Note: the PDK is modified. The flow below ran on ASAP7 with modified .lib files, in which the cells' delays, pin capacitances and power were randomly rescaled. The results are therefore not those of the original ASAP7. The other PDK files (.lef, .gds, wire RC) are unchanged.

--- src/rtl/pot_scanner.sv ---
// Round-robin scanner for a bank of MCP300x-style SPI ADCs. It keeps a
// hysteresis-filtered copy of every pot and pulses out each stored change.
module pot_scanner #(
    parameter int  NUM_ADCS   = 2,
    parameter int  CH_PER_ADC = 8,
    parameter int  ADC_BITS   = 10,
    parameter int  CLK_DIV    = 4,
    parameter int  HYST       = 4,
    localparam int NUM_POTS   = NUM_ADCS * CH_PER_ADC,
    localparam int IW         = (NUM_POTS > 1) ? $clog2(NUM_POTS) : 1
) (
    input  logic                         clk,
    input  logic                         rst,
    input  logic                         scan_enable,
    input  logic                         cipo,
    output logic                         copi,
    output logic                         dclk,
    output logic [NUM_ADCS-1:0]          cs_n,
    output logic [NUM_POTS*ADC_BITS-1:0] pot_values,
    output logic                         change_valid,
    output logic [IW-1:0]                change_index,
    output logic [ADC_BITS-1:0]          change_value,
    output logic                         scan_done
);
    localparam int FRAME_PERIODS = 6 + ADC_BITS;
    localparam int DATA_START    = 6;
    localparam int PW            = $clog2(FRAME_PERIODS);
    localparam int DW            = $clog2(2 * CLK_DIV);
    localparam int CW            = (NUM_ADCS > 1) ? $clog2(NUM_ADCS) : 1;
    localparam logic [ADC_BITS:0] HYST_W = (ADC_BITS + 1)'(HYST);

    typedef enum logic [2:0] {IDLE, SETUP, SHIFT, UPDATE, GAP} state_t;

    state_t                state_reg, state_next;
    logic [DW-1:0]         div_reg, div_next;
    logic [PW-1:0]         period_reg, period_next;
    logic                  dclk_reg, dclk_next;
    logic                  copi_reg, copi_next;
    logic [NUM_ADCS-1:0]   cs_n_reg, cs_n_next;
    logic [ADC_BITS-1:0]   shift_reg, shift_next;
    logic [CW-1:0]         chip_reg, chip_next, chip_adv;
    logic [2:0]            ch_reg, ch_next, ch_adv;
    logic                  change_valid_reg, change_valid_next;
    logic [IW-1:0]         change_index_reg, change_index_next;
    logic [ADC_BITS-1:0]   change_value_reg, change_value_next;
    logic                  scan_done_reg, scan_done_next;
    logic [ADC_BITS-1:0]   pot_mem [NUM_POTS];
    logic [NUM_POTS-1:0]   valid_reg;

    logic [IW-1:0]         p_cur;
    logic [ADC_BITS-1:0]   stored;
    logic [ADC_BITS:0]     diff, abs_diff;
    logic                  write_en;

    // Command word: start, single-ended, channel[2:0]; zeros afterwards.
    function automatic logic cmd_bit(input logic [PW-1:0] period, input logic [2:0] ch);
        case (period)
            PW'(0), PW'(1): cmd_bit = 1'b1;
            PW'(2):         cmd_bit = ch[2];
            PW'(3):         cmd_bit = ch[1];
            PW'(4):         cmd_bit = ch[0];
            default:        cmd_bit = 1'b0;
        endcase
    endfunction

    function automatic logic [NUM_ADCS-1:0] chip_sel_n(input logic [CW-1:0] chip);
        chip_sel_n       = '1;
        chip_sel_n[chip] = 1'b0;
    endfunction

    assign p_cur = IW'(int'(chip_reg) * CH_PER_ADC + int'(ch_reg));

    always_comb begin
        ch_adv   = ch_reg + 3'd1;
        chip_adv = chip_reg;
        if (ch_reg == 3'(CH_PER_ADC - 1)) begin
            ch_adv   = 3'd0;
            chip_adv = (chip_reg == CW'(NUM_ADCS - 1)) ? '0 : chip_reg + 1'b1;
        end
    end

    // The decision is taken as the frame ends so the pulse lands in UPDATE.
    assign stored   = pot_mem[p_cur];
    assign diff     = {1'b0, shift_reg} - {1'b0, stored};
    assign abs_diff = diff[ADC_BITS] ? (~diff + 1'b1) : diff;
    assign write_en = !valid_reg[p_cur] || ((shift_reg != stored) && (abs_diff >= HYST_W));

    always_comb begin
        state_next        = state_reg;
        div_next          = div_reg;
        period_next       = period_reg;
        dclk_next         = dclk_reg;
        copi_next         = copi_reg;
        cs_n_next         = cs_n_reg;
        shift_next        = shift_reg;
        chip_next         = chip_reg;
        ch_next           = ch_reg;
        change_valid_next = 1'b0;
        scan_done_next    = 1'b0;
        change_index_next = change_index_reg;
        change_value_next = change_value_reg;
        case (state_reg)
            IDLE: begin
                if (scan_enable) begin
                    state_next  = SETUP;
                    div_next    = '0;
                    period_next = '0;
                    copi_next   = 1'b1;
                    cs_n_next   = chip_sel_n(chip_reg);
                end
            end
            SETUP: begin
                if (div_reg == DW'(CLK_DIV - 1)) begin
                    state_next = SHIFT;
                    div_next   = '0;
                end else begin
                    div_next = div_reg + 1'b1;
                end
            end
            SHIFT: begin
                if (div_reg == DW'(CLK_DIV - 1)) begin
                    div_next = '0;
                    if (!dclk_reg) begin
                        dclk_next = 1'b1;
                        if (period_reg >= PW'(DATA_START))
                            shift_next = {shift_reg[ADC_BITS-2:0], cipo};
                    end else begin
                        dclk_next = 1'b0;
                        if (period_reg == PW'(FRAME_PERIODS - 1)) begin
                            state_next     = UPDATE;
                            cs_n_next      = '1;
                            copi_next      = 1'b0;
                            scan_done_next = (p_cur == IW'(NUM_POTS - 1));
                            if (write_en) begin
                                change_valid_next = 1'b1;
                                change_index_next = p_cur;
                                change_value_next = shift_reg;
                            end
                        end else begin
                            period_next = period_reg + 1'b1;
                            copi_next   = cmd_bit(period_reg + 1'b1, ch_reg);
                        end
                    end
                end else begin
                    div_next = div_reg + 1'b1;
                end
            end
            UPDATE: begin
                state_next = GAP;
                div_next   = '0;
            end
            GAP: begin
                if (div_reg == DW'(2 * CLK_DIV - 1)) begin
                    div_next  = '0;
                    chip_next = chip_adv;
                    ch_next   = ch_adv;
                    if (scan_enable) begin
                        state_next  = SETUP;
                        period_next = '0;
                        copi_next   = 1'b1;
                        cs_n_next   = chip_sel_n(chip_adv);
                    end else begin
                        state_next = IDLE;
                    end
                end else begin
                    div_next = div_reg + 1'b1;
                end
            end
            default: state_next = IDLE;
        endcase
    end

    always_ff @(posedge clk or negedge rst) begin
        if (!rst) begin
            state_reg        <= IDLE;
            div_reg          <= '0;
            period_reg       <= '0;
            dclk_reg         <= 1'b0;
            copi_reg         <= 1'b0;
            cs_n_reg         <= '1;
            shift_reg        <= '0;
            chip_reg         <= '0;
            ch_reg           <= '0;
            change_valid_reg <= 1'b0;
            change_index_reg <= '0;
            change_value_reg <= '0;
            scan_done_reg    <= 1'b0;
            valid_reg        <= '0;
            for (int i = 0; i < NUM_POTS; i++) pot_mem[i] <= '0;
        end else begin
            state_reg        <= state_next;
            div_reg          <= div_next;
            period_reg       <= period_next;
            dclk_reg         <= dclk_next;
            copi_reg         <= copi_next;
            cs_n_reg         <= cs_n_next;
            shift_reg        <= shift_next;
            chip_reg         <= chip_next;
            ch_reg           <= ch_next;
            change_valid_reg <= change_valid_next;
            change_index_reg <= change_index_next;
            change_value_reg <= change_value_next;
            scan_done_reg    <= scan_done_next;
            if (state_reg == UPDATE && change_valid_reg) begin
                pot_mem[change_index_reg]   <= change_value_reg;
                valid_reg[change_index_reg] <= 1'b1;
            end
        end
    end

    genvar gi;
    generate
        for (gi = 0; gi < NUM_POTS; gi++) begin : g_flat
            assign pot_values[gi*ADC_BITS +: ADC_BITS] = pot_mem[gi];
        end
    endgenerate

    assign copi         = copi_reg;
    assign dclk         = dclk_reg;
    assign cs_n         = cs_n_reg;
    assign change_valid = change_valid_reg;
    assign change_index = change_index_reg;
    assign change_value = change_value_reg;
    assign scan_done    = scan_done_reg;
endmodule
--- config.mk ---
export PLATFORM = asap7
export DESIGN_NAME = pot_scanner
export DESIGN_NICKNAME = d
export VERILOG_FILES = /design/src/rtl/pot_scanner.sv
export SDC_FILE = /design/constraint.sdc
export NUM_CORES = 1
export LEC_CHECK = 0
export BUFFER_PORTS_ARGS = -buffer_cell BUFx2_ASAP7_75t_R
export CAP_MARGIN = 25
export CORE_MARGIN = 0.5
export CORE_UTILIZATION = 40
export CORNER = TC
export CTS_CLUSTER_DIAMETER = 5
export DETAILED_ROUTE_END_ITERATION = 7
export GPL_ROUTABILITY_DRIVEN = 0
export MAX_ROUTING_LAYER = M5
export PLACE_DENSITY = 0.7
export SLEW_MARGIN = 0
export SYNTH_ARGS = -nofsm -noshare
export SYNTH_HDL_FRONTEND = slang
export SYNTH_SLANG_ARGS = --single-unit
export TC_NLDM_LIB_FILES = /design/modified/asap7sc7p5t_AO_RVT_TT_nldm_211120.lib /design/modified/asap7sc7p5t_INVBUF_RVT_TT_nldm_220122.lib /design/modified/asap7sc7p5t_OA_RVT_TT_nldm_211120.lib /design/modified/asap7sc7p5t_SIMPLE_RVT_TT_nldm_211120.lib /design/modified/asap7sc7p5t_SEQ_RVT_TT_nldm_220123.lib
--- constraint.sdc ---
# times in ps, capacitances in fF
create_clock -name clk -period 670 [get_ports clk]
set_input_delay 67 -clock clk [delete_from_list [all_inputs] [get_ports clk]]
set_output_delay 67 -clock clk [all_outputs]
set_load 2 [all_outputs]
--- asap7_excerpts/config.mk ---
# Excerpt of asap7/config.mk
# The design's config.mk overrides what is set with ?=.
export DONT_USE_CELLS          = *x1p*_ASAP7* *xp*_ASAP7*
export DONT_USE_CELLS          += SDF* ICG*
export MIN_ROUTING_LAYER       ?= M2
export MIN_CLK_ROUTING_LAYER   ?= M4
export MAX_ROUTING_LAYER       ?= M7
--- asap7_excerpts/tech.lef ---
# Excerpt of asap7/lef/asap7_tech_1x_201209.lef
LAYER M2
  TYPE ROUTING ;
  DIRECTION HORIZONTAL ;
  WIDTH 0.018 ;
  PITCH 0.045 0.036 ;
END M2
LAYER M3
  TYPE ROUTING ;
  DIRECTION VERTICAL ;
  PITCH 0.036 ;
  WIDTH 0.018 ;
END M3
LAYER M4
  TYPE ROUTING ;
  DIRECTION HORIZONTAL ;
  PITCH 0.048 ;
  WIDTH 0.024 ;
END M4
LAYER M5
  TYPE ROUTING ;
  DIRECTION VERTICAL ;
  PITCH 0.048 ;
  WIDTH 0.024 ;
END M5
LAYER M6
  TYPE ROUTING ;
  DIRECTION HORIZONTAL ;
  PITCH 0.064 ;
  WIDTH 0.032 ;
END M6
LAYER M7
  TYPE ROUTING ;
  DIRECTION VERTICAL ;
  PITCH 0.064 ;
  WIDTH 0.032 ;
  TYPE ROUTING ;
  DIRECTION VERTICAL ;
END M7
# Excerpt of asap7/lef/asap7sc7p5t_28_R_1x_220121a.lef
SITE asap7sc7p5t
  CLASS CORE ;
  SIZE 0.054 BY 0.270 ;
END asap7sc7p5t
--- asap7_excerpts/setRC.tcl ---
# Excerpt of asap7/setRC.tcl
# Resistance in kohm and capacitance in fF, per um of wire. Final timing uses extracted values instead.
set_layer_rc -layer M2 -resistance 4.62311E-02 -capacitance 1.84542E-01
set_layer_rc -layer M3 -resistance 3.63251E-02 -capacitance 1.53955E-01
set_layer_rc -layer M4 -resistance 2.03083E-02 -capacitance 1.89434E-01
set_layer_rc -layer M5 -resistance 1.93005E-02 -capacitance 1.71593E-01
set_layer_rc -layer M6 -resistance 1.18619E-02 -capacitance 1.76146E-01
set_layer_rc -layer M7 -resistance 1.25311E-02 -capacitance 1.47030E-01
set_wire_rc -signal -resistance 3.23151E-02 -capacitance 1.73323E-01
set_wire_rc -clock -resistance 5.13971E-02 -capacitance 1.44549E-01
--- asap7_excerpts/modified/cells.lib ---
/* Modified .lib (not the original ASAP7 values) */
/* An excerpt, not the whole library; the values are the modified ones that the flow read. It holds,
   for a selection of cell families, the type with the most instances after synthesis (run 1). Some
   cells of the worst setup path after synthesis (run 1) are included. Delay tables are given for
   some arcs of that path, cut to the rows and columns near its slews and loads. Where several
   tables fit an arc's edges, the slowest sets its delay; tables that set no delay on this path are
   left out. Further tables are examples, with their first few index points only. All files have the
   units and conditions of the first. Everything else is left out. */
/* /design/modified/asap7sc7p5t_AO_RVT_TT_nldm_211120.lib (modified) */
library (asap7sc7p5t_AO_RVT_TT_nldm_211120) {
  delay_model : table_lookup;
  capacitive_load_unit (1,ff);
  leakage_power_unit : "1pW";
  time_unit : "1ps";
  voltage_unit : "1V";
  input_threshold_pct_fall : 50;
  input_threshold_pct_rise : 50;
  nom_voltage : 0.7;
  output_threshold_pct_fall : 50;
  output_threshold_pct_rise : 50;
  slew_lower_threshold_pct_fall : 10;
  slew_lower_threshold_pct_rise : 10;
  slew_upper_threshold_pct_fall : 90;
  slew_upper_threshold_pct_rise : 90;
  lu_table_template (delay_template_7x7_x1) {
    variable_1 : input_net_transition;
    variable_2 : total_output_net_capacitance;
  }
  cell (AO21x1_ASAP7_75t_R) {
    area : 0.08748;
    leakage_power () {
      value : 69.1598;
    }
    pin (Y) {
      direction : output;
      function : "(A1 * A2) + (B)";
    }
    pin (A1) {
      direction : input;
      capacitance : 0.422579;
      rise_capacitance : 0.422579;
      fall_capacitance : 0.416084;
    }
    pin (A2) {
      direction : input;
      capacitance : 0.433215;
      rise_capacitance : 0.433215;
      fall_capacitance : 0.432904;
    }
    pin (B) {
      direction : input;
      capacitance : 0.43376;
      rise_capacitance : 0.429028;
      fall_capacitance : 0.43376;
    }
  }
  cell (AO221x1_ASAP7_75t_R) {
    area : 0.1458;
    pin (Y) {
      direction : output;
      function : "(A1 * A2) + (B1 * B2) + (C)";
      timing () {
        related_pin : "A1";
        timing_sense : positive_unate;
        timing_type : combinational;
        when : "(A2 * B1 * !B2 * !C)";
        cell_fall (delay_template_7x7_x1) {
          index_1 ("5, 10, 20, 40");
          index_2 ("0.72, 1.44");
          values ( \
            "36.583, 41.1112", \
            "38.1095, 42.6444", \
            "40.7252, 45.2801", \
            "45.408, 50.0018" \
          );
        }
      }
    }
    pin (A1) {
      direction : input;
      capacitance : 0.358652;
      rise_capacitance : 0.35334;
      fall_capacitance : 0.358652;
    }
    pin (A2) {
      direction : input;
      capacitance : 0.332581;
      rise_capacitance : 0.330898;
      fall_capacitance : 0.332581;
    }
    pin (B1) {
      direction : input;
      capacitance : 0.393555;
      rise_capacitance : 0.39341;
      fall_capacitance : 0.393555;
    }
    pin (B2) {
      direction : input;
      capacitance : 0.368565;
      rise_capacitance : 0.368565;
      fall_capacitance : 0.364348;
    }
    pin (C) {
      direction : input;
      capacitance : 0.36606;
      rise_capacitance : 0.361192;
      fall_capacitance : 0.36606;
    }
  }
}
/* /design/modified/asap7sc7p5t_INVBUF_RVT_TT_nldm_220122.lib (modified) */
library (asap7sc7p5t_INVBUF_RVT_TT_nldm_211120) {
  lu_table_template (delay_template_7x7_x1) {
    variable_1 : input_net_transition;
    variable_2 : total_output_net_capacitance;
  }
  power_lut_template (power_template_7x7_x1) {
    variable_1 : input_transition_time;
    variable_2 : total_output_net_capacitance;
  }
  cell (BUFx2_ASAP7_75t_R) {
    area : 0.0729;
    leakage_power () {
      value : 73.67;
    }
    pin (Y) {
      direction : output;
      function : "A";
      internal_power () {
        related_pin : "A";
        rise_power (power_template_7x7_x1) {
          index_1 ("5, 10");
          index_2 ("1.44, 2.88, 5.76");
          values ( \
            "0.14251, 0.149325, 0.155479", \
            "0.139521, 0.145771, 0.15274" \
          );
        }
      }
    }
    pin (A) {
      direction : input;
      capacitance : 0.390024;
      rise_capacitance : 0.390024;
      fall_capacitance : 0.389988;
    }
  }
  cell (BUFx6f_ASAP7_75t_R) {
    area : 0.1458;
    pin (Y) {
      direction : output;
      function : "A";
      timing () {
        related_pin : "A";
        timing_sense : positive_unate;
        timing_type : combinational;
        cell_rise (delay_template_7x7_x1) {
          index_1 ("10, 20");
          index_2 ("2.88, 5.76");
          values ( \
            "21.6743, 24.864", \
            "26.0377, 29.2145" \
          );
        }
      }
    }
    pin (A) {
      direction : input;
      capacitance : 0.878095;
      rise_capacitance : 0.877234;
      fall_capacitance : 0.878095;
    }
  }
  cell (INVx1_ASAP7_75t_R) {
    area : 0.04374;
    leakage_power () {
      value : 40.927;
    }
    pin (Y) {
      direction : output;
      function : "!A";
      timing () {
        related_pin : "A";
        timing_sense : negative_unate;
        timing_type : combinational;
        cell_rise (delay_template_7x7_x1) {
          index_1 ("5, 10, 20");
          index_2 ("0.72, 1.44, 2.88");
          values ( \
            "8.28858, 11.8095, 18.6906", \
            "10.4392, 13.9391, 20.7755", \
            "13.9118, 18.3223, 25.3975" \
          );
        }
      }
    }
    pin (A) {
      direction : input;
      capacitance : 0.526939;
      rise_capacitance : 0.526939;
      fall_capacitance : 0.5267;
    }
  }
}
/* /design/modified/asap7sc7p5t_OA_RVT_TT_nldm_211120.lib (modified) */
library (asap7sc7p5t_OA_RVT_TT_nldm_211120) {
  lu_table_template (delay_template_7x7_x1) {
    variable_1 : input_net_transition;
    variable_2 : total_output_net_capacitance;
  }
  power_lut_template (power_template_7x7_x1) {
    variable_1 : input_transition_time;
    variable_2 : total_output_net_capacitance;
  }
  cell (OA21x2_ASAP7_75t_R) {
    area : 0.10206;
    leakage_power () {
      value : 103.137;
    }
    pin (Y) {
      direction : output;
      function : "(A1 * B) + (A2 * B)";
      internal_power () {
        related_pin : "B";
        when : "(!A1 * A2)";
        rise_power (power_template_7x7_x1) {
          index_1 ("5, 10");
          index_2 ("1.44, 2.88");
          values ( \
            "0.135589, 0.142142", \
            "0.132699, 0.139053" \
          );
        }
      }
    }
    pin (A1) {
      direction : input;
      capacitance : 0.410466;
      rise_capacitance : 0.404887;
      fall_capacitance : 0.410466;
    }
    pin (A2) {
      direction : input;
      capacitance : 0.432819;
      rise_capacitance : 0.432104;
      fall_capacitance : 0.432819;
    }
    pin (B) {
      direction : input;
      capacitance : 0.423764;
      rise_capacitance : 0.423764;
      fall_capacitance : 0.418182;
    }
  }
  cell (OA22x2_ASAP7_75t_R) {
    area : 0.1458;
    pin (Y) {
      direction : output;
      function : "(A1 * B1) + (A1 * B2) + (A2 * B1) + (A2 * B2)";
      timing () {
        related_pin : "B2";
        timing_sense : positive_unate;
        timing_type : combinational;
        when : "(A1 * !A2 * !B1)";
        cell_fall (delay_template_7x7_x1) {
          index_1 ("10, 20");
          index_2 ("1.44, 2.88");
          values ( \
            "39.6298, 44.9333", \
            "44.2149, 49.5071" \
          );
        }
      }
    }
    pin (A1) {
      direction : input;
      capacitance : 0.404954;
      rise_capacitance : 0.400027;
      fall_capacitance : 0.404954;
    }
    pin (A2) {
      direction : input;
      capacitance : 0.433539;
      rise_capacitance : 0.433539;
      fall_capacitance : 0.433105;
    }
    pin (B1) {
      direction : input;
      capacitance : 0.370112;
      rise_capacitance : 0.370053;
      fall_capacitance : 0.370112;
    }
    pin (B2) {
      direction : input;
      capacitance : 0.410448;
      rise_capacitance : 0.410448;
      fall_capacitance : 0.405417;
    }
  }
}
/* /design/modified/asap7sc7p5t_SIMPLE_RVT_TT_nldm_211120.lib (modified) */
library (asap7sc7p5t_SIMPLE_RVT_TT_nldm_211120) {
  lu_table_template (delay_template_7x7_x1) {
    variable_1 : input_net_transition;
    variable_2 : total_output_net_capacitance;
  }
  cell (AND2x2_ASAP7_75t_R) {
    area : 0.08748;
    leakage_power () {
      value : 128.816;
    }
    pin (Y) {
      direction : output;
      function : "(A * B)";
      timing () {
        related_pin : "A";
        timing_sense : positive_unate;
        timing_type : combinational;
        cell_rise (delay_template_7x7_x1) {
          index_1 ("5, 10, 20");
          index_2 ("1.44, 2.88, 5.76");
          values ( \
            "16.6784, 19.7538, 25.0972", \
            "17.718, 20.7842, 26.1481", \
            "19.6994, 22.7604, 28.1106" \
          );
        }
      }
    }
    pin (A) {
      direction : input;
      capacitance : 0.425327;
      rise_capacitance : 0.425327;
      fall_capacitance : 0.413691;
    }
    pin (B) {
      direction : input;
      capacitance : 0.463163;
      rise_capacitance : 0.462902;
      fall_capacitance : 0.463163;
    }
  }
  cell (MAJx2_ASAP7_75t_R) {
    area : 0.13122;
    leakage_power () {
      value : 196.641;
    }
    pin (Y) {
      direction : output;
      function : "(A * B) + (A * C) + (B * C)";
      timing () {
        related_pin : "A";
        timing_sense : positive_unate;
        timing_type : combinational;
        cell_rise (delay_template_7x7_x1) {
          index_1 ("5, 10");
          index_2 ("1.44, 2.88");
          values ( \
            "18.7536, 22.0814", \
            "20.0302, 23.3513" \
          );
        }
      }
    }
    pin (A) {
      direction : input;
      capacitance : 0.424309;
      rise_capacitance : 0.42405;
      fall_capacitance : 0.424309;
    }
    pin (B) {
      direction : input;
      capacitance : 0.800674;
      rise_capacitance : 0.794327;
      fall_capacitance : 0.800674;
    }
    pin (C) {
      direction : input;
      capacitance : 0.680897;
      rise_capacitance : 0.680897;
      fall_capacitance : 0.680306;
    }
  }
  cell (NAND2x1_ASAP7_75t_R) {
    area : 0.08748;
    leakage_power () {
      value : 50.1795;
    }
    pin (Y) {
      direction : output;
      function : "(!A) + (!B)";
      timing () {
        related_pin : "B";
        timing_sense : negative_unate;
        timing_type : combinational;
        cell_fall (delay_template_7x7_x1) {
          index_1 ("5, 10, 20, 40");
          index_2 ("0.72, 1.44");
          values ( \
            "7.82676, 10.3917", \
            "9.77248, 12.3294", \
            "12.259, 15.7306", \
            "15.4844, 20.279" \
          );
        }
      }
    }
    pin (A) {
      direction : input;
      capacitance : 0.742637;
      rise_capacitance : 0.742637;
      fall_capacitance : 0.715478;
    }
    pin (B) {
      direction : input;
      capacitance : 0.742748;
      rise_capacitance : 0.741632;
      fall_capacitance : 0.742748;
    }
  }
  cell (NOR2x1_ASAP7_75t_R) {
    area : 0.08748;
    leakage_power () {
      value : 63.1884;
    }
    pin (Y) {
      direction : output;
      function : "(!A * !B)";
      timing () {
        related_pin : "B";
        timing_sense : negative_unate;
        timing_type : combinational;
        cell_rise (delay_template_7x7_x1) {
          index_1 ("10, 20, 40, 80");
          index_2 ("0.72, 1.44");
          values ( \
            "8.4507, 11.0746", \
            "10.6818, 13.7679", \
            "13.6378, 17.7601", \
            "17.3133, 22.9315" \
          );
        }
      }
    }
    pin (A) {
      direction : input;
      capacitance : 0.841142;
      rise_capacitance : 0.809544;
      fall_capacitance : 0.841142;
    }
    pin (B) {
      direction : input;
      capacitance : 0.854431;
      rise_capacitance : 0.854431;
      fall_capacitance : 0.852356;
    }
  }
  cell (OR3x1_ASAP7_75t_R) {
    area : 0.08748;
    leakage_power () {
      value : 82.9807;
    }
    pin (Y) {
      direction : output;
      function : "(A) + (B) + (C)";
    }
    pin (A) {
      direction : input;
      capacitance : 0.502783;
      rise_capacitance : 0.502783;
      fall_capacitance : 0.501;
    }
    pin (B) {
      direction : input;
      capacitance : 0.470103;
      rise_capacitance : 0.460482;
      fall_capacitance : 0.470103;
    }
    pin (C) {
      direction : input;
      capacitance : 0.470346;
      rise_capacitance : 0.459827;
      fall_capacitance : 0.470346;
    }
  }
  cell (OR4x1_ASAP7_75t_R) {
    area : 0.10206;
    pin (Y) {
      direction : output;
      function : "(A) + (B) + (C) + (D)";
      timing () {
        related_pin : "D";
        timing_sense : positive_unate;
        timing_type : combinational;
        cell_fall (delay_template_7x7_x1) {
          index_1 ("5, 10, 20");
          index_2 ("0.72, 1.44, 2.88");
          values ( \
            "30.8062, 34.2256, 39.7687", \
            "31.6551, 35.064, 40.6062", \
            "33.2212, 36.6476, 42.1893" \
          );
        }
      }
    }
    pin (A) {
      direction : input;
      capacitance : 0.506749;
      rise_capacitance : 0.506749;
      fall_capacitance : 0.503623;
    }
    pin (B) {
      direction : input;
      capacitance : 0.469077;
      rise_capacitance : 0.459913;
      fall_capacitance : 0.469077;
    }
    pin (C) {
      direction : input;
      capacitance : 0.46561;
      rise_capacitance : 0.456475;
      fall_capacitance : 0.46561;
    }
    pin (D) {
      direction : input;
      capacitance : 0.482147;
      rise_capacitance : 0.471573;
      fall_capacitance : 0.482147;
    }
  }
  cell (TIEHIx1_ASAP7_75t_R) {
    area : 0.04374;
    leakage_power () {
      value : 0.73654;
    }
    pin (H) {
      direction : output;
      function : "1";
    }
  }
  cell (XNOR2x2_ASAP7_75t_R) {
    area : 0.16038;
    leakage_power () {
      value : 144.288;
    }
    pin (Y) {
      direction : output;
      function : "(A * B) + (!A * !B)";
      timing () {
        related_pin : "A";
        timing_sense : positive_unate;
        timing_type : combinational;
        when : "B";
        cell_rise (delay_template_7x7_x1) {
          index_1 ("5, 10, 20");
          index_2 ("1.44, 2.88");
          values ( \
            "20.78, 24.287", \
            "21.8756, 25.3821", \
            "24.009, 27.5038" \
          );
        }
      }
    }
    pin (A) {
      direction : input;
      capacitance : 0.826757;
      rise_capacitance : 0.823134;
      fall_capacitance : 0.826757;
    }
    pin (B) {
      direction : input;
      capacitance : 0.799296;
      rise_capacitance : 0.799296;
      fall_capacitance : 0.710404;
    }
  }
}
/* /design/modified/asap7sc7p5t_SEQ_RVT_TT_nldm_220123.lib (modified) */
library (asap7sc7p5t_SEQ_RVT_TT_nldm_220123) {
  lu_table_template (delay_template_7x7) {
    variable_1 : input_net_transition;
    variable_2 : total_output_net_capacitance;
  }
  power_lut_template (passive_power_template_7x1) {
    variable_1 : input_transition_time;
  }
  cell (DFFASRHQNx1_ASAP7_75t_R) {
    area : 0.37908;
    leakage_power () {
      value : 326.067;
    }
    pin (QN) {
      direction : output;
      function : "IQN";
      timing () {
        related_pin : "CLK";
        timing_sense : non_unate;
        timing_type : rising_edge;
        cell_fall (delay_template_7x7) {
          index_1 ("5, 10, 20");
          index_2 ("1.44, 2.88, 5.76");
          values ( \
            "73.2476, 84.6923, 101.613", \
            "75.421, 86.8712, 103.792", \
            "79.6533, 91.1058, 108.03" \
          );
        }
      }
    }
    pin (CLK) {
      direction : input;
      capacitance : 0.384206;
      rise_capacitance : 0.384206;
      fall_capacitance : 0.38271;
      internal_power () {
        when : "(!D * !RESETN * !SETN * !QN)";
        rise_power (passive_power_template_7x1) {
          index_1 ("5, 10, 20");
          values ( \
            "0.18958, 0.187517, 0.184052" \
          );
        }
      }
    }
    pin (D) {
      direction : input;
      capacitance : 0.466194;
      rise_capacitance : 0.466194;
      fall_capacitance : 0.463767;
    }
    pin (RESETN) {
      direction : input;
      capacitance : 0.614026;
      rise_capacitance : 0.614026;
      fall_capacitance : 0.611979;
    }
    pin (SETN) {
      direction : input;
      capacitance : 0.895944;
      rise_capacitance : 0.894109;
      fall_capacitance : 0.895944;
    }
    ff (IQN,IQNN) {
      clear : "!SETN";
      clocked_on : "CLK";
      next_state : "!D";
      preset : "!RESETN";
    }
  }
}
Results with the modified .lib:
# After elaboration in Yosys (flattened, before gate mapping)
# Cells that the tools add are included.
# word_totals
regBits	220
output_inout_bits	180
# op_classes
order_cmp	12
n_eq_ne	22
addsub	7
n_mux	60
bitwise	7
n_reduce_logical	23
# ops
operator	count
bitwise mux 160 bit	1
binary-select mux 10 bit (select 4 bit)	1
demux 10 bit (select 4 bit)	1
2-to-1 mux 10 bit	3
2-to-1 mux 3 bit	10
2-to-1 mux 1 bit	22
2-to-1 mux 4 bit	5
!= test 2 bit, second input constant	8
OR 16 bit	1
one-hot mux 3 bit (5 select lines)	1
2-to-1 mux 2 bit	6
one-hot mux 3 bit (4 select lines)	1
one-hot mux 4 bit (3 select lines)	1
adder 11 x 1 -> 11 bit, second input constant	1
greater-or-equal comparator 11 x 3 -> 1 bit, second input constant	1
2-to-1 mux 11 bit	1
NOT 11 bit	1
subtractor 10 x 10 -> 11 bit	1
greater-or-equal comparator 5 bit, second input constant	2
less-than comparator 4 x 5 -> 1 bit, second input constant	2
!= test 10 bit	1
NOT 4 -> 5 bit	2
AND reduction 5 bit	2
equality test 3 x 2 -> 1 bit, second input constant	3
other kinds (35)	53

# Depth between registers and ports, before layout
# Gate-level depths: netlist (run 1).
# logic_depth
ltp_word	17
mapped_depth	19

# Least setup slack after synthesis (run 1)
# No wires, ideal clock.
# synth_timing
path_type	register to register
start	register ch_reg[0]
end	register change_index_reg[2], in the netlist change_index[2]
setup_slack_ps	-19.1
path_stages_with_launch	18
arrival_ps	665.8
required_time_ps	646.7
path_cell_list	DFFASRHQNx1 BUFx4f BUFx3 OA211x2 OA211x2 NOR2x1 NAND2x1 OA21x2 OA211x2 OR4x1 AO21x1 OA22x2 AO221x1 OA31x2 BUFx3 NAND2x1 OA21x2 BUFx6f
# synth_via
elab_chain_cells	13
word_cells_on_any_way	17
# synth_lines
element	line_no	text
from (decl)	42	logic [2:0] ch_reg, ch_next, ch_adv;
from (signal assigned)	199	ch_reg <= ch_next;
adder 4 x 3 -> 4 bit (*)	71	assign p_cur = IW'(int'(chip_reg) * CH_PER_ADC + int'(ch_reg));
NOT 4 -> 5 bit (implied by the code)	83	assign stored = pot_mem[p_cur];
binary-select mux 10 bit (select 4 bit)	83	
2-to-1 mux 10 bit (implied by the code) (2 in series)	83	
subtractor 10 x 10 -> 11 bit	84	assign diff = {1'b0, shift_reg} - {1'b0, stored};
NOT 11 bit	85	assign abs_diff = diff[ADC_BITS] ? (~diff + 1'b1) : diff;
adder 11 x 1 -> 11 bit	85	
2-to-1 mux 11 bit	85	
greater-or-equal comparator 11 x 3 -> 1 bit	86	assign write_en = !valid_reg[p_cur] || ((shift_reg != stored) && (abs_diff >= HYST_W));
logical AND 1 bit	86	
logical OR 1 bit	86	
AND reduction 5 bit (no source line)	--	
to (signal assigned)	201	change_index_reg <= change_index_next;
to (decl)	44	logic [IW-1:0] change_index_reg, change_index_next;
# Mark *: on every way between the ends. The rest lies on a longest branch, timed or not. The select of a mux whose other input is x is not followed.
# A chain may end at the register's enable or synchronous reset.

# Final worst setup path (run 1)
# layout_timing
start	register ch_reg[0]
end	register change_value_reg[0], in the netlist change_value[0]
# layout_via
elab_chain_cells	13
word_cells_on_any_way	17
# layout_lines
element	line_no	text
adder 4 x 3 -> 4 bit (*)	71	
NOT 4 -> 5 bit (implied by the code)	83	
binary-select mux 10 bit (select 4 bit)	83	
2-to-1 mux 10 bit (implied by the code) (2 in series)	83	
subtractor 10 x 10 -> 11 bit	84	
NOT 11 bit	85	
adder 11 x 1 -> 11 bit	85	
2-to-1 mux 11 bit	85	
greater-or-equal comparator 11 x 3 -> 1 bit	86	
logical AND 1 bit	86	
logical OR 1 bit (*)	86	
AND reduction 5 bit (no source line) (*)	--	
to (signal assigned)	202	change_value_reg <= change_value_next;
to (decl)	45	logic [ADC_BITS-1:0] change_value_reg, change_value_next;
# Marks and branches as above.

# Use of the excerpt's cells after synthesis (run 1)
# synth_cell_usage
cell_type	count	total_area_um2
BUFx2	272	19.829
DFFASRHQNx1	220	83.398
AO21x1	219	19.158
INVx1	212	9.273
OA21x2	201	20.514
NAND2x1	134	11.722
AND2x2	46	4.024
OR3x1	42	3.674
NOR2x1	39	3.412
OR4x1	13	1.327
BUFx6f	12	1.750
XNOR2x2	10	1.604
AO221x1	5	0.729
MAJx2	2	0.262
OA22x2	1	0.146
TIEHIx1	1	0.044
types not in the excerpt (26)	206	24.451
total	1635	205.316

# Slew, load and delay along the worst setup path after synthesis (run 1)
# No wires, ideal clock.
# synth_path_start
path_type	register to register
launch_clock_arrival_ps	0.0
# synth_arcs
cell_type	arc	edge_in_out	in_slew_ps	output_load_fF	arc_delay_ps	out_arrival_ps
DFFASRHQNx1	CLK->QN	rise->fall	0.0	2.04	75.8	75.8
BUFx4f	A->Y	fall->fall	40.4	6.25	43.3	119.2
BUFx3	A->Y	fall->fall	21.1	5.07	36.2	155.4
OA211x2	C->Y	fall->fall	21.3	0.81	58.8	214.2
OA211x2	A2->Y	fall->fall	19.3	1.28	50.6	264.8
NOR2x1	B->Y	fall->rise	21.7	1.19	13.0	277.8
NAND2x1	B->Y	rise->fall	15.8	0.43	10.0	287.8
OA21x2	A2->Y	fall->fall	11.3	1.59	37.3	325.1
OA211x2	C->Y	fall->fall	17.1	0.48	55.3	380.3
OR4x1	D->Y	fall->fall	17.7	1.71	37.3	417.6
AO21x1	A1->Y	fall->fall	17.6	0.41	28.4	446.0
OA22x2	B2->Y	fall->fall	10.1	0.36	35.7	481.7
AO221x1	A1->Y	fall->fall	12.3	0.79	39.1	520.8
OA31x2	A3->Y	fall->fall	16.1	1.34	38.0	558.8
BUFx3	A->Y	fall->fall	18.8	5.88	36.5	595.3
NAND2x1	B->Y	fall->rise	23.5	0.42	15.1	610.4
OA21x2	B->Y	rise->rise	19.2	0.88	34.0	644.4
BUFx6f	A->Y	rise->rise	15.4	0.47	21.3	665.8
# synth_capture
arrival_ps	665.8
required_time_ps	646.7
setup_slack_ps	-19.1

Results with the modified .lib:
==> impl_summary.log, run 1 <==
[metrics] post-synth top area cell: DFFASRHQNx1
[metrics] buffer depth of the longest clock path: 3
[metrics] first-pass iteration count of the detailed router: 6
[metrics] H-tree depth: 1
[metrics] pin count of the biggest net entering global routing: 92
[metrics] clock slew at reported path FFs: about 16 ps
[metrics] die width: 23.7 um
[metrics] clock latency on the worst-skew pair: 124 ps
[metrics] depth of the worst register-to-register path: 18
[metrics] Worst Setup Slack, final: -57.7 ps
[metrics] effective utilization at floorplan: 0.406
[metrics] final core utilization: 0.465
[metrics] antenna cells: 0
[metrics] path category of the worst min-delay check: primary input to async pin
[metrics] largest vdd supply drop: about 2.1 mV
[metrics] prevailing post-synth register cell: DFFASRHQNx1
[metrics] via count of the first global-routing pass: around 14k
[metrics] Core Rows: 83
[metrics] setup repair after global routing missed its margin: yes
[metrics] power share of the clock group: 0.489
[metrics] average routed wire per standard cell: roughly 2.8 um
[metrics] portion of total power attributed to combinational logic: 0.297
[metrics] max_cap viols: 0
[metrics] total global routing overflow: 0
[metrics] drc violations: 0
[metrics] number of distinct library cell variants in the gate-level netlist after synthesis: 42
[metrics] Clock Skew: about 11 ps
[metrics] area share of and/or/nand/nor cells after synthesis: 0.154
[metrics] Inserted Clock Buffers: 29
[metrics] netlist area before placement: around 200 um2
[metrics] Reg2Reg Capture Point: change_value[0]$_DFFE_PN0P_
[metrics] overall track demand over capacity in global routing: 0.156
[metrics] via count of the routed design: 16.0k
[metrics] arrival time reported for the critical path endpoint: just over 800 ps
[metrics] proportion of netlist area held by the largest area contributor: 0.406
[metrics] overall die area: about 560 um2
[metrics] kind of launch point of the worst setup path: register
[metrics] power density over cell area: about 3700 mW/mm2
[metrics] count of nets left with antenna violations after detail routing: 0
[metrics] transition time of the tightest slew-check pin: ~220 ps
[metrics] synthesized instance count: 1635
[metrics] max-slew violation count: 0
[metrics] r2r setup slk: -58 ps
[metrics] critical path required time: approximately 760 ps
[metrics] flip-flop count of the largest register after layout: between 150 and 200
[metrics] number of top-level pins: about 180
[metrics] Die Height: between 20 and 25 um
[metrics] HPWL reported at the end of detailed placement: roughly 4000 um
[metrics] outcome: finished with violations
[metrics] clock tree root buffer cell: BUFx8
[metrics] final period utilization: 1.09
[metrics] sequential share of the synthesized area: 0.406
[metrics] critical path cell sequence: BUFx6f > INVx3 > BUFx6f > BUFx12f > OA211x2 > OR3x1 > AO21x2 > AO21x1 > OA21x2 > OA31x2 > OA221x2 > AND3x1 > OR5x1 > AO221x1 > OA31x2 > BUFx6f > NAND2x1 > OA21x2
[metrics] fraction of registers with async set or reset after synthesis: 1.00
[metrics] most common cell in the synthesized netlist: BUFx2
[metrics] syn_area_per_cell: 0.126 um2
[metrics] setup TNS after final layout: -757 ps
[metrics] Critical Path Most Common Cell: BUFx6f
[metrics] NetSw: between 0.3 and 0.4 mW
[metrics] arithmetic-cell share of the synthesized area counting full adders, half adders and majority gates: 0.00128
[metrics] XOR/XNOR Fraction of Synth Area: 0.00859
[metrics] core region area: about 510 um2
[metrics] final number of hold-violating endpoints: 0
[metrics] violations in the final reports: setup timing
[metrics] number of warnings issued by yosys: 1
[metrics] top cell types by occurrence after synthesis: BUFx2, DFFASRHQNx1, AO21x1
[metrics] Starting DRT DRC Count: ~500
[metrics] peak per-stage delay on the critical path: between 70 and 80 ps
[metrics] number of buffer and inverter instances along the worst setup path: 5
[metrics] part of the power in registers: 0.214
[metrics] fmax: about 1400 MHz
[metrics] flip-flop and latch count after synthesis: 220
[metrics] slowest library cell on the worst path: DFFASRHQNx1
[metrics] clock tree from TritonCTS: done
[metrics] final count of negative-setup-slack endpoints: 15
[metrics] leakage power: between 150 and 200 nW
[metrics] largest fanout on the critical path: 7
[metrics] dominant combinational cell family by area after synthesis: compound AO/OA/AOI/OAI gates
[metrics] total power after layout: 0.859 mW
[metrics] Area contributors post-synth: DFFASRHQNx1, OA21x2, BUFx2, AO21x1, NAND2x1
[metrics] Int Power: between 0.5 and 0.6 mW
[metrics] number of filler cells placed in the layout: approximately 2.4k
[metrics] Period minus WS final: a little over 700 ps
[metrics] switching part of the total power: 0.375
[metrics] total of buffers placed on input and output ports: roughly 180
[metrics] nets: approximately 1.9k
[metrics] gate family responsible for the most delay along the worst path: compound AO/OA/AOI/OAI gates
[metrics] wire length of the first global-routing pass: about 8300 um
[metrics] post-detailed-routing wire length: around 5700 um
[metrics] WS Path Type: register to register
[metrics] Slew headroom: 0.307
[metrics] TritonCTS sink count: 220
[metrics] fraction of final layout cells with drive strength greater than 1: 0.365
[metrics] Worst setup EP type: register
[metrics] Compound-Gate Fraction of Synth Area: 0.270
[metrics] vias per std cell: between 7 and 8
[metrics] worst hold slack: ~3.1 ps
[metrics] reg-to-reg startpoint: ch_reg[0]$_DFFE_PN0P_
[metrics] Area Overhead vs Synth: 14.6%
[power groups by stage]
stage / clock network, mW / registers [mW] / logic, mW
6_report: 0.420 / 0.184 / 0.255
5_1_grt: 0.434 / 0.185 / 0.268
4_1_cts: 0.420 / 0.183 / 0.252
3_5_place_dp: 0 / 0.187 / 0.233
3_3_place_gp: 0 / 0.186 / 0.230
2_1_floorplan: 0 / 0.176 / 0.202
[logic make-up (layout without fill, tap and decap cells)]
family / Yosys count / in the layout
compound gates: 544 / 544
buf+inv: 513 / 540
simple gates: 344 / 344
flops: 220 / 220
xor+xnor: 11 / 11
fa+ha+maj: 2 / 2
other cells: 1 / 220
[stage by stage]
step                      instance area, um2  setup slack (ps)  instances
after floorplan                          215             -13.1       1854
after global placement                   218             -52.1       1964
after detailed placement                 218             -61.2       1964
after CTS                                235             -49.1       2047
after global routing                     235             -66.2       2047
final                                    235             -57.7       2047
[worst register-to-register path, stage delays in order (launching register included)]
cell	delay [ps]
DFFASRHQNx1	79
BUFx6f	38
INVx3	16
BUFx6f	31
BUFx12f	28
OA211x2	55
OR3x1	26
AO21x2	36
AO21x1	35
OA21x2	41
OA31x2	41
OA221x2	41
AND3x1	18
OR5x1	38
AO221x1	42
OA31x2	46
BUFx6f	36
NAND2x1	14
OA21x2	38
[what timing repair did]
item | 4_1_cts | 5_1_grt
cloned | 8 | 0
endpoints found under the setup margin | 15 | 15
pin swaps | 1 | 4
setup buffers | 16 | 0
hold buffers | 5 | 0
hold endpoints to repair | 92 | 0
[final cells by class]
class                      instances  area, um2  area share
inverter                         214       9.42      0.0400
tap                              166       4.84      0.0206
tie                              220       9.62      0.0409
clock buffer                      33       9.29      0.0395
clock inverter                    21       2.95      0.0125
timing repair buffer             272       26.4       0.112
sequential                       220       83.4       0.354
multi-input combinational        901       89.4       0.380
[worst max path at each step]
stage	startpoint	endpoint	slack (ps)	depth (start not counted)
global route	ch_reg[0]$_DFFE_PN0P_	change_value[0]$_DFFE_PN0P_	-66	17
detailed placement	ch_reg[0]$_DFFE_PN0P_	change_value[0]$_DFFE_PN0P_	-61	16
finish	ch_reg[0]$_DFFE_PN0P_	change_value[0]$_DFFE_PN0P_	-58	18
CTS	ch_reg[0]$_DFFE_PN0P_	change_index[3]$_DFFE_PN0P_	-49	18
global placement	ch_reg[2]$_DFFE_PN0P_	change_value[1]$_DFFE_PN0P_	-52	15
floorplan	ch_reg[0]$_DFFE_PN0P_	change_index[2]$_DFFE_PN0P_	-13	17
[cells in the final DEF, fill, tap and decap left out, types with 5 or more instances in the layout]
| master | n |
|---|---|
| AND2x2 | 45 |
| AND3x1 | 26 |
| AND4x1 | 6 |
| AND5x1 | 8 |
| AO21x1 | 215 |
| AO221x1 | 5 |
| AOI21x1 | 8 |
| BUFx12f | 5 |
| BUFx16f | 26 |
| BUFx2 | 187 |
| BUFx6f | 74 |
| DFFASRHQNx1 | 220 |
| INVx1 | 211 |
| INVx3 | 9 |
| NAND2x1 | 131 |
| NAND3x1 | 6 |
| NOR2x1 | 39 |
| OA211x2 | 71 |
| OA21x2 | 201 |
| OAI21x1 | 15 |
| OR2x2 | 11 |
| OR3x1 | 42 |
| OR4x1 | 13 |
| OR5x1 | 8 |
| TIEHIx1 | 220 |
| XNOR2x2 | 10 |
[routing by layer]
layer / part of all wire / vias up / wire, um / global-route usage
M4: 0.13 / 191 / 713 / 0.0242
M5: 0.033 / 0 / 189 / 0.0251
M3: 0.50 / 1447 / 2860 / 0.253
M6: 0 / 0 / 0 / -
M7: 0 / - / 0 / -
M2: 0.34 / 8899 / 1920 / 0.282
M1: - / 5467 / - / -
Note: power is estimated with default switching activity, not from simulation.
==> run 2: changes to the inputs <==
- ABC_AREA: not set -> 1
Results with the modified .lib:
==> impl_summary.log, run 2 <==
[metrics] max-slew violation count: 0
[metrics] number of top-level pins: ~180
[metrics] arrival time reported for the critical path endpoint: approximately 740 ps
[metrics] post-detailed-routing wire length: just under 5000 um
[metrics] Area Overhead vs Synth: 12.8%
[metrics] first-pass iteration count of the detailed router: 4
[metrics] via count of the first global-routing pass: between 10k and 15k
[metrics] total power after layout: between 0.8 and 0.9 mW
[metrics] setup TNS after final layout: 0 ps
[metrics] proportion of netlist area held by the largest area contributor: 0.400
[metrics] most common cell in the synthesized netlist: NOR2x1
[metrics] vias per std cell: slightly below 7
[metrics] Slew headroom: 0.254
[metrics] final count of negative-setup-slack endpoints: 0
[metrics] count of nets left with antenna violations after detail routing: 0
[metrics] drc violations: 0
[metrics] summed area of non-filler cells in the final layout: 235 um2
[metrics] overall track demand over capacity in global routing: 0.133
[metrics] total global routing overflow: 0
[metrics] critical path required time: 757 ps
[metrics] clock tree root buffer cell: BUFx8
[metrics] pin count of the biggest net entering global routing: 98
[metrics] transition time of the tightest slew-check pin: between 200 and 250 ps
[metrics] power density over cell area: 3540 mW/mm2
[metrics] syn_area_per_cell: 0.125 um2
[metrics] effective utilization at floorplan: 0.404
[metrics] flip-flop and latch count after synthesis: 220
[metrics] kind of launch point of the worst setup path: register
[metrics] buffer depth of the longest clock path: 3
[metrics] fmax: between 1500 and 2000 MHz
[metrics] reg-to-reg startpoint: ch_reg[0]$_DFFE_PN0P_
[metrics] post-synth top area cell: DFFASRHQNx1
[metrics] sequential share of the synthesized area: 0.400
[metrics] M2 wire length: ~1900 um
[metrics] via count of the routed design: 14.4k
[metrics] r2r setup slk: around 15 ps
[metrics] fraction of final layout cells with drive strength greater than 1: 0.190
[metrics] M3 WL post-DR: about 2300 um
[metrics] final period utilization: 0.978
[metrics] clock slew at reported path FFs: 15 ps
[metrics] netlist area before placement: 209 um2
[metrics] largest vdd supply drop: ~1.4 mV
[metrics] cell area after placement: 220 um2
[metrics] max_cap viols: 0
[metrics] top cell types by occurrence after synthesis: NOR2x1, INVx1, DFFASRHQNx1
[metrics] core region area: between 500 and 600 um2
[metrics] Reg2Reg Capture Point: change_value[9]$_DFFE_PN0P_
[metrics] Worst setup EP type: register
[metrics] WS Path Type: register to register
[metrics] clock tree from TritonCTS: done
[metrics] Core Rows: 84
[metrics] final number of hold-violating endpoints: 0
[metrics] average routed wire per standard cell: ~2.3 um
[metrics] overall die area: around 570 um2
[metrics] path category of the worst min-delay check: primary input to async pin
[metrics] total of buffers placed on input and output ports: about 180
[metrics] wire length of the first global-routing pass: approximately 7200 um
[metrics] nets: 1911
[metrics] fraction of registers with async set or reset after synthesis: 1.00
[metrics] largest fanout on the critical path: 39
[metrics] antenna cells: 0
[metrics] number of distinct library cell variants in the gate-level netlist after synthesis: 36
[metrics] synthesized instance count: 1669
[metrics] Clock Skew: about 12 ps
[metrics] most frequent standard cell in the layout excluding fill and tap cells: NOR2x1
[metrics] prevailing post-synth register cell: DFFASRHQNx1
[metrics] Die Height: about 24 um
[metrics] H-tree depth: 2
[metrics] M4 wire length: roughly 550 um
[metrics] depth of the worst register-to-register path: 20
[metrics] Area contributors post-synth: DFFASRHQNx1, NOR2x1, AO21x1, BUFx2, NOR3x1
[metrics] commonest cells after routing, fill and taps aside: NOR2x1, INVx1, DFFASRHQNx1, TIEHIx1, AO21x1
[metrics] number of warnings issued by yosys: 1
[metrics] outcome: finished clean
[metrics] clock latency on the worst-skew pair: between 100 and 150 ps
[metrics] leakage power: 149 nW
[metrics] flip-flop count of the largest register after layout: between 150 and 200
[metrics] HPWL reported at the end of detailed placement: around 3500 um
[metrics] TritonCTS sink count: 220
[metrics] Inserted Clock Buffers: 35
[metrics] die width: between 20 and 25 um
[metrics] Starting DRT DRC Count: approximately 330
[metrics] Period minus WS final: approximately 660 ps
run 2: changes by cell type in the layout (fill, tap and decap cells not counted), sizes merged, moves of 13 or more:
cell,previous run,this run
AOI21,8,22
INV,230,298
OA21,201,12
NAND2,134,108
BUF,305,247
XOR2,1,14
AO21,219,203
OA211,71,6
AND2,46,32
NOR2,39,349
NOR3,4,88
run 2: layout make-up:
| cell class | instances | area, um2 |
|---|---|---|
| Tap cell | 168 | 4.90 |
| Clock inverter | 21 | 2.08 |
| Inverter | 277 | 12.3 |
| Timing Repair inverter | 1 | 0.0875 |
| Multi-Input combinational cell | 948 | 94.9 |
| Timing Repair Buffer | 204 | 16.4 |
| Sequential cell | 220 | 83.4 |
| Clock buffer | 43 | 11.7 |
| Fill cell | 2539 | 282 |
| Tie cell | 220 | 9.62 |
run 2: logic make-up (layout without fill, tap and decap cells):
| group | count (synthesis) | in the layout | synth area share |
|---|---|---|---|
| other | 1 | 220 | 0.000210 |
| AO/OA/AOI/OAI | 276 | 276 | 0.128 |
| AND/OR/NAND/NOR | 651 | 651 | 0.311 |
| adder cells (fa/ha/maj) | 5 | 5 | 0.00315 |
| flip-flops | 220 | 220 | 0.400 |
| buffers and inverters | 500 | 546 | 0.145 |
| XOR/XNOR | 16 | 16 | 0.0124 |
run 2: timing repair:
action	CTS	global route
endpoints found under the hold margin	57	0
setup endpoints to repair	0	15
hold buffers	4	0
setup buffers	0	4
run 2: critical path, stage by stage (launching register included):
cell         delay [ps]
DFFASRHQNx1         115
BUFx6f               60
NAND2x1              43
AOI21x1              23
NOR3x1               16
NOR3x1               23
NOR2x2               17
XOR2x1               31
NOR2x1               21
NAND2x1              20
NOR2x1               15
NOR2x2               15
OAI21x1              35
AOI21x1              33
NOR3x1               16
NOR2x1               16
NOR3x2               17
NOR2x2               12
BUFx6f               38
NOR2x1               13
NOR2x1               12
run 2: power breakdown:
group          total [mW]  internal [mW]  leakage (nW)  switching [mW]
Sequential          0.173          0.164          35.2         0.00953
Combinational       0.173         0.0596           102           0.113
Clock               0.486          0.308          11.6           0.178
Total               0.833          0.531           149           0.301
run 2: per-layer routing:
| metal | GRT usage | part of all wire | vias to the layer above |
|---|---|---|---|
| M7 | - | 0 | - |
| M6 | - | 0 | 0 |
| M5 | 0.0181 | 0.024 | 0 |
| M4 | 0.0218 | 0.11 | 143 |
| M3 | 0.201 | 0.47 | 989 |
| M2 | 0.260 | 0.39 | 8014 |
| M1 | - | - | 5257 |
run 2: stage by stage:
| step | worst slack, ps | std cells | utilization | hold WS (ps) |
|---|---|---|---|---|
| floorplan | 118 | 1888 | - | 33.4 |
| global placement | 19.1 | 2029 | 0.426 | 67.6 |
| detailed placement | 11.1 | 2029 | 0.426 | 67.0 |
| CTS | 3.01 | 2097 | 0.454 | 4.48 |
| global route | -2.68 | 2102 | 0.455 | 1.23 |
| finish | 14.9 | 2102 | 0.455 | 1.99 |
run 2: worst max-delay path by stage:
stage	start	endpoint	slack [ps]	depth (start not counted)
finish	ch_reg[0]$_DFFE_PN0P_	change_value[9]$_DFFE_PN0P_	15	20
CTS	ch_reg[0]$_DFFE_PN0P_	change_index[1]$_DFFE_PN0P_	3	24
floorplan	ch_reg[0]$_DFFE_PN0P_	change_index[2]$_DFFE_PN0P_	118	24
global placement	ch_reg[0]$_DFFE_PN0P_	change_value[1]$_DFFE_PN0P_	19	20
global route	ch_reg[0]$_DFFE_PN0P_	change_index[1]$_DFFE_PN0P_	-3	20
detailed placement	ch_reg[0]$_DFFE_PN0P_	change_value[9]$_DFFE_PN0P_	11	21
==> run 3: changes to the inputs <==
- CTS_BUF_LIST: not set -> BUFx2_ASAP7_75t_R BUFx4_ASAP7_75t_R BUFx8_ASAP7_75t_R
Results with the modified .lib:
==> impl_summary.log, run 3 (same netlist as run 2, synthesis figures left out) <==
[metrics] Worst setup EP type: register
[metrics] core region area: roughly 520 um2
[metrics] largest fanout on the critical path: 30
[metrics] effective utilization at floorplan: 0.404
[metrics] M3 WL post-DR: around 2300 um
[metrics] number of filler cells placed in the layout: ~2.6k
[metrics] final count of negative-setup-slack endpoints: 0
[metrics] clock tree root buffer cell: BUFx8
[metrics] kind of launch point of the worst setup path: register
[metrics] final period utilization: 0.982
[metrics] summed area of non-filler cells in the final layout: about 230 um2
[metrics] buffer depth of the longest clock path: 3
[metrics] post-detailed-routing wire length: 4810 um
[metrics] Clock Skew: just under 8 ps
[metrics] number of cells on the worst hold path: 4
[metrics] depth of the worst register-to-register path: 23
[metrics] final number of hold-violating endpoints: 0
[metrics] peak per-stage delay on the critical path: 89 ps
[metrics] Starting DRT DRC Count: about 370
[metrics] clock slew at reported path FFs: approximately 17 ps
[metrics] Inserted Clock Buffers: 36
[metrics] flip-flop count of the largest register after layout: between 150 and 200
[metrics] path category of the worst min-delay check: primary input to register
[metrics] HPWL reported at the end of detailed placement: about 3500 um
[metrics] fmax: about 1500 MHz
[metrics] antenna cells: 0
[metrics] fraction of final layout cells with drive strength greater than 1: 0.191
[metrics] cell area after placement: 220 um2
[metrics] Reg2Reg Capture Point: change_value[2]$_DFFE_PN0P_
[metrics] beginning of the worst hold path: scan_enable
[metrics] critical path required time: between 700 and 800 ps
[metrics] endpoint with the worst hold slack: period_reg[2]$_DFFE_PN0P_
[metrics] max_cap viols: 0
[metrics] total power after layout: approximately 0.67 mW
[metrics] first-pass iteration count of the detailed router: 4
[metrics] count of placed standard cells in the final layout, fillers left out: 2104
[metrics] vias per std cell: around 6.8
[metrics] Critical Path Most Common Cell: NOR2x1
[metrics] count of nets left with antenna violations after detail routing: 0
[metrics] critical path cell sequence: BUFx6f > INVx8 > BUFx12f > AOI211x1 > NOR2x1 > NOR3x1 > NOR2x1 > INVx1 > MAJx2 > NOR2x2 > NOR2x2 > NOR2x1 > NOR2x1 > NOR2x1 > NOR2x1 > NAND2x1 > NOR3x1 > OAI21x1 > NOR3x2 > NOR2x2 > BUFx6f > NOR2x1 > NOR2x1
[metrics] Worst Setup Slack, final: between 10 and 15 ps
[metrics] via count of the routed design: between 10k and 15k
[metrics] M2 wire length: about 1900 um
[metrics] most frequent standard cell in the layout excluding fill and tap cells: NOR2x1
[metrics] M4 wire length: 527 um
[metrics] overall die area: 568 um2
[metrics] number of top-level pins: 184
[metrics] clock tree from TritonCTS: done
[metrics] largest vdd supply drop: around 0.91 mV
[metrics] WS Path Type: register to register
[metrics] total of buffers placed on input and output ports: about 180
[metrics] power density over cell area: approximately 2900 mW/mm2
[metrics] number of cells after detailed placement: just over 2k
[metrics] wire length of the first global-routing pass: 7200 um
[metrics] Post-Place Setup Slack: around 11 ps
[metrics] Area Overhead vs Synth: 10.8%
[metrics] worst hold slack: between 10 and 15 ps
[metrics] TritonCTS sink count: 220
[metrics] Period minus WS final: roughly 660 ps
[metrics] via count of the first global-routing pass: ~13k
[metrics] r2r setup slk: 12 ps
[metrics] max-slew violation count: 0
[metrics] leakage power: between 100 and 150 nW
[metrics] Die Height: roughly 24 um
[metrics] arrival time reported for the critical path endpoint: 740 ps
[metrics] Slew headroom: 0.323
[metrics] clock latency on the worst-skew pair: 108 ps
[metrics] pin count of the biggest net entering global routing: around 100
[metrics] reg-to-reg startpoint: ch_reg[0]$_DFFE_PN0P_
[metrics] outcome: finished clean
[metrics] overall track demand over capacity in global routing: 0.132
[metrics] Core Rows: 84
[metrics] commonest cells after routing, fill and taps aside: NOR2x1, INVx1, DFFASRHQNx1, TIEHIx1, AO21x1
[metrics] average routed wire per standard cell: 2.28 um
[metrics] slowest library cell on the worst path: DFFASRHQNx1
[metrics] drc violations: 0
[metrics] transition time of the tightest slew-check pin: 217 ps
[metrics] nets: between 1.5k and 2k
[metrics] H-tree depth: 2
[metrics] total global routing overflow: 0
[metrics] die width: roughly 24 um
run 3: changes by cell type in the layout (fill, tap and decap cells not counted), sizes merged:
cell,delta
BUF,+17
CKINVDC,-1
INV,-14
run 3: per-layer routing:
| layer | part of all wire | up-vias | global-route usage |
|---|---|---|---|
| M5 | 0.026 | 0 | 0.0211 |
| M2 | 0.39 | 7923 | 0.259 |
| M6 | 0 | 0 | - |
| M4 | 0.11 | 148 | 0.0200 |
| M7 | 0 | - | - |
| M1 | - | 5264 | - |
| M3 | 0.47 | 957 | 0.199 |
run 3: through the flow:
| stage | setup TNS, ps | util |
|---|---|---|
| 4_1_cts | 0 | 0.445 |
| 6_report | 0 | 0.447 |
| 3_5_place_dp | 0 | 0.426 |
| 5_1_grt | -63.9 | 0.447 |
| 2_1_floorplan | 0 | - |
| 3_3_place_gp | 0 | 0.426 |
run 3: critical path: cells and delay by family, from the launching register on:
kind	cells	cell delay (ps)
AND/OR/NAND/NOR	15	241
AO/OA/AOI/OAI	2	90
buffers and inverters	5	143
adder cells (fa/ha/maj)	1	29
flip-flops	1	89
run 3: how the worst max path moves through the flow:
stage | from | end | cells past startpoint
finish | ch_reg[0]$_DFFE_PN0P_ | change_value[2]$_DFFE_PN0P_ | 23
global route | ch_reg[0]$_DFFE_PN0P_ | change_value[0]$_DFFE_PN0P_ | 23
CTS | ch_reg[0]$_DFFE_PN0P_ | change_value[9]$_DFFE_PN0P_ | 24
detailed placement | ch_reg[0]$_DFFE_PN0P_ | change_value[9]$_DFFE_PN0P_ | 21
global placement | ch_reg[0]$_DFFE_PN0P_ | change_value[1]$_DFFE_PN0P_ | 20
floorplan | ch_reg[0]$_DFFE_PN0P_ | change_index[2]$_DFFE_PN0P_ | 24
run 3: report_power, final:
group | leakage, nW | switching (mW) | internal (mW)
clock | 6.41 | 0.131 | 0.194
sequential | 35.2 | 0.00923 | 0.163
combinational | 103 | 0.114 | 0.0599
run 3: what timing repair did:
| action | 4_1_cts | 5_1_grt |
|---|---|---|
| setup endpoints to repair | 0 | 15 |
| hold buffers | 5 | 0 |
| setup buffers | 0 | 7 |
| hold endpoints to repair | 56 | 0 |
run 3: final cells by class:
class	instances	area [um2]	share of cell area
Sequential cell	220	83.4	0.361
Inverter	277	12.3	0.0533
Timing Repair inverter	1	0.0875	0.000379
Multi-Input combinational cell	948	94.9	0.411
Clock buffer	56	8.47	0.0367
Tie cell	220	9.62	0.0417
Timing Repair Buffer	208	16.9	0.0732
Tap cell	168	4.90	0.0212
Clock inverter	6	0.452	0.00196
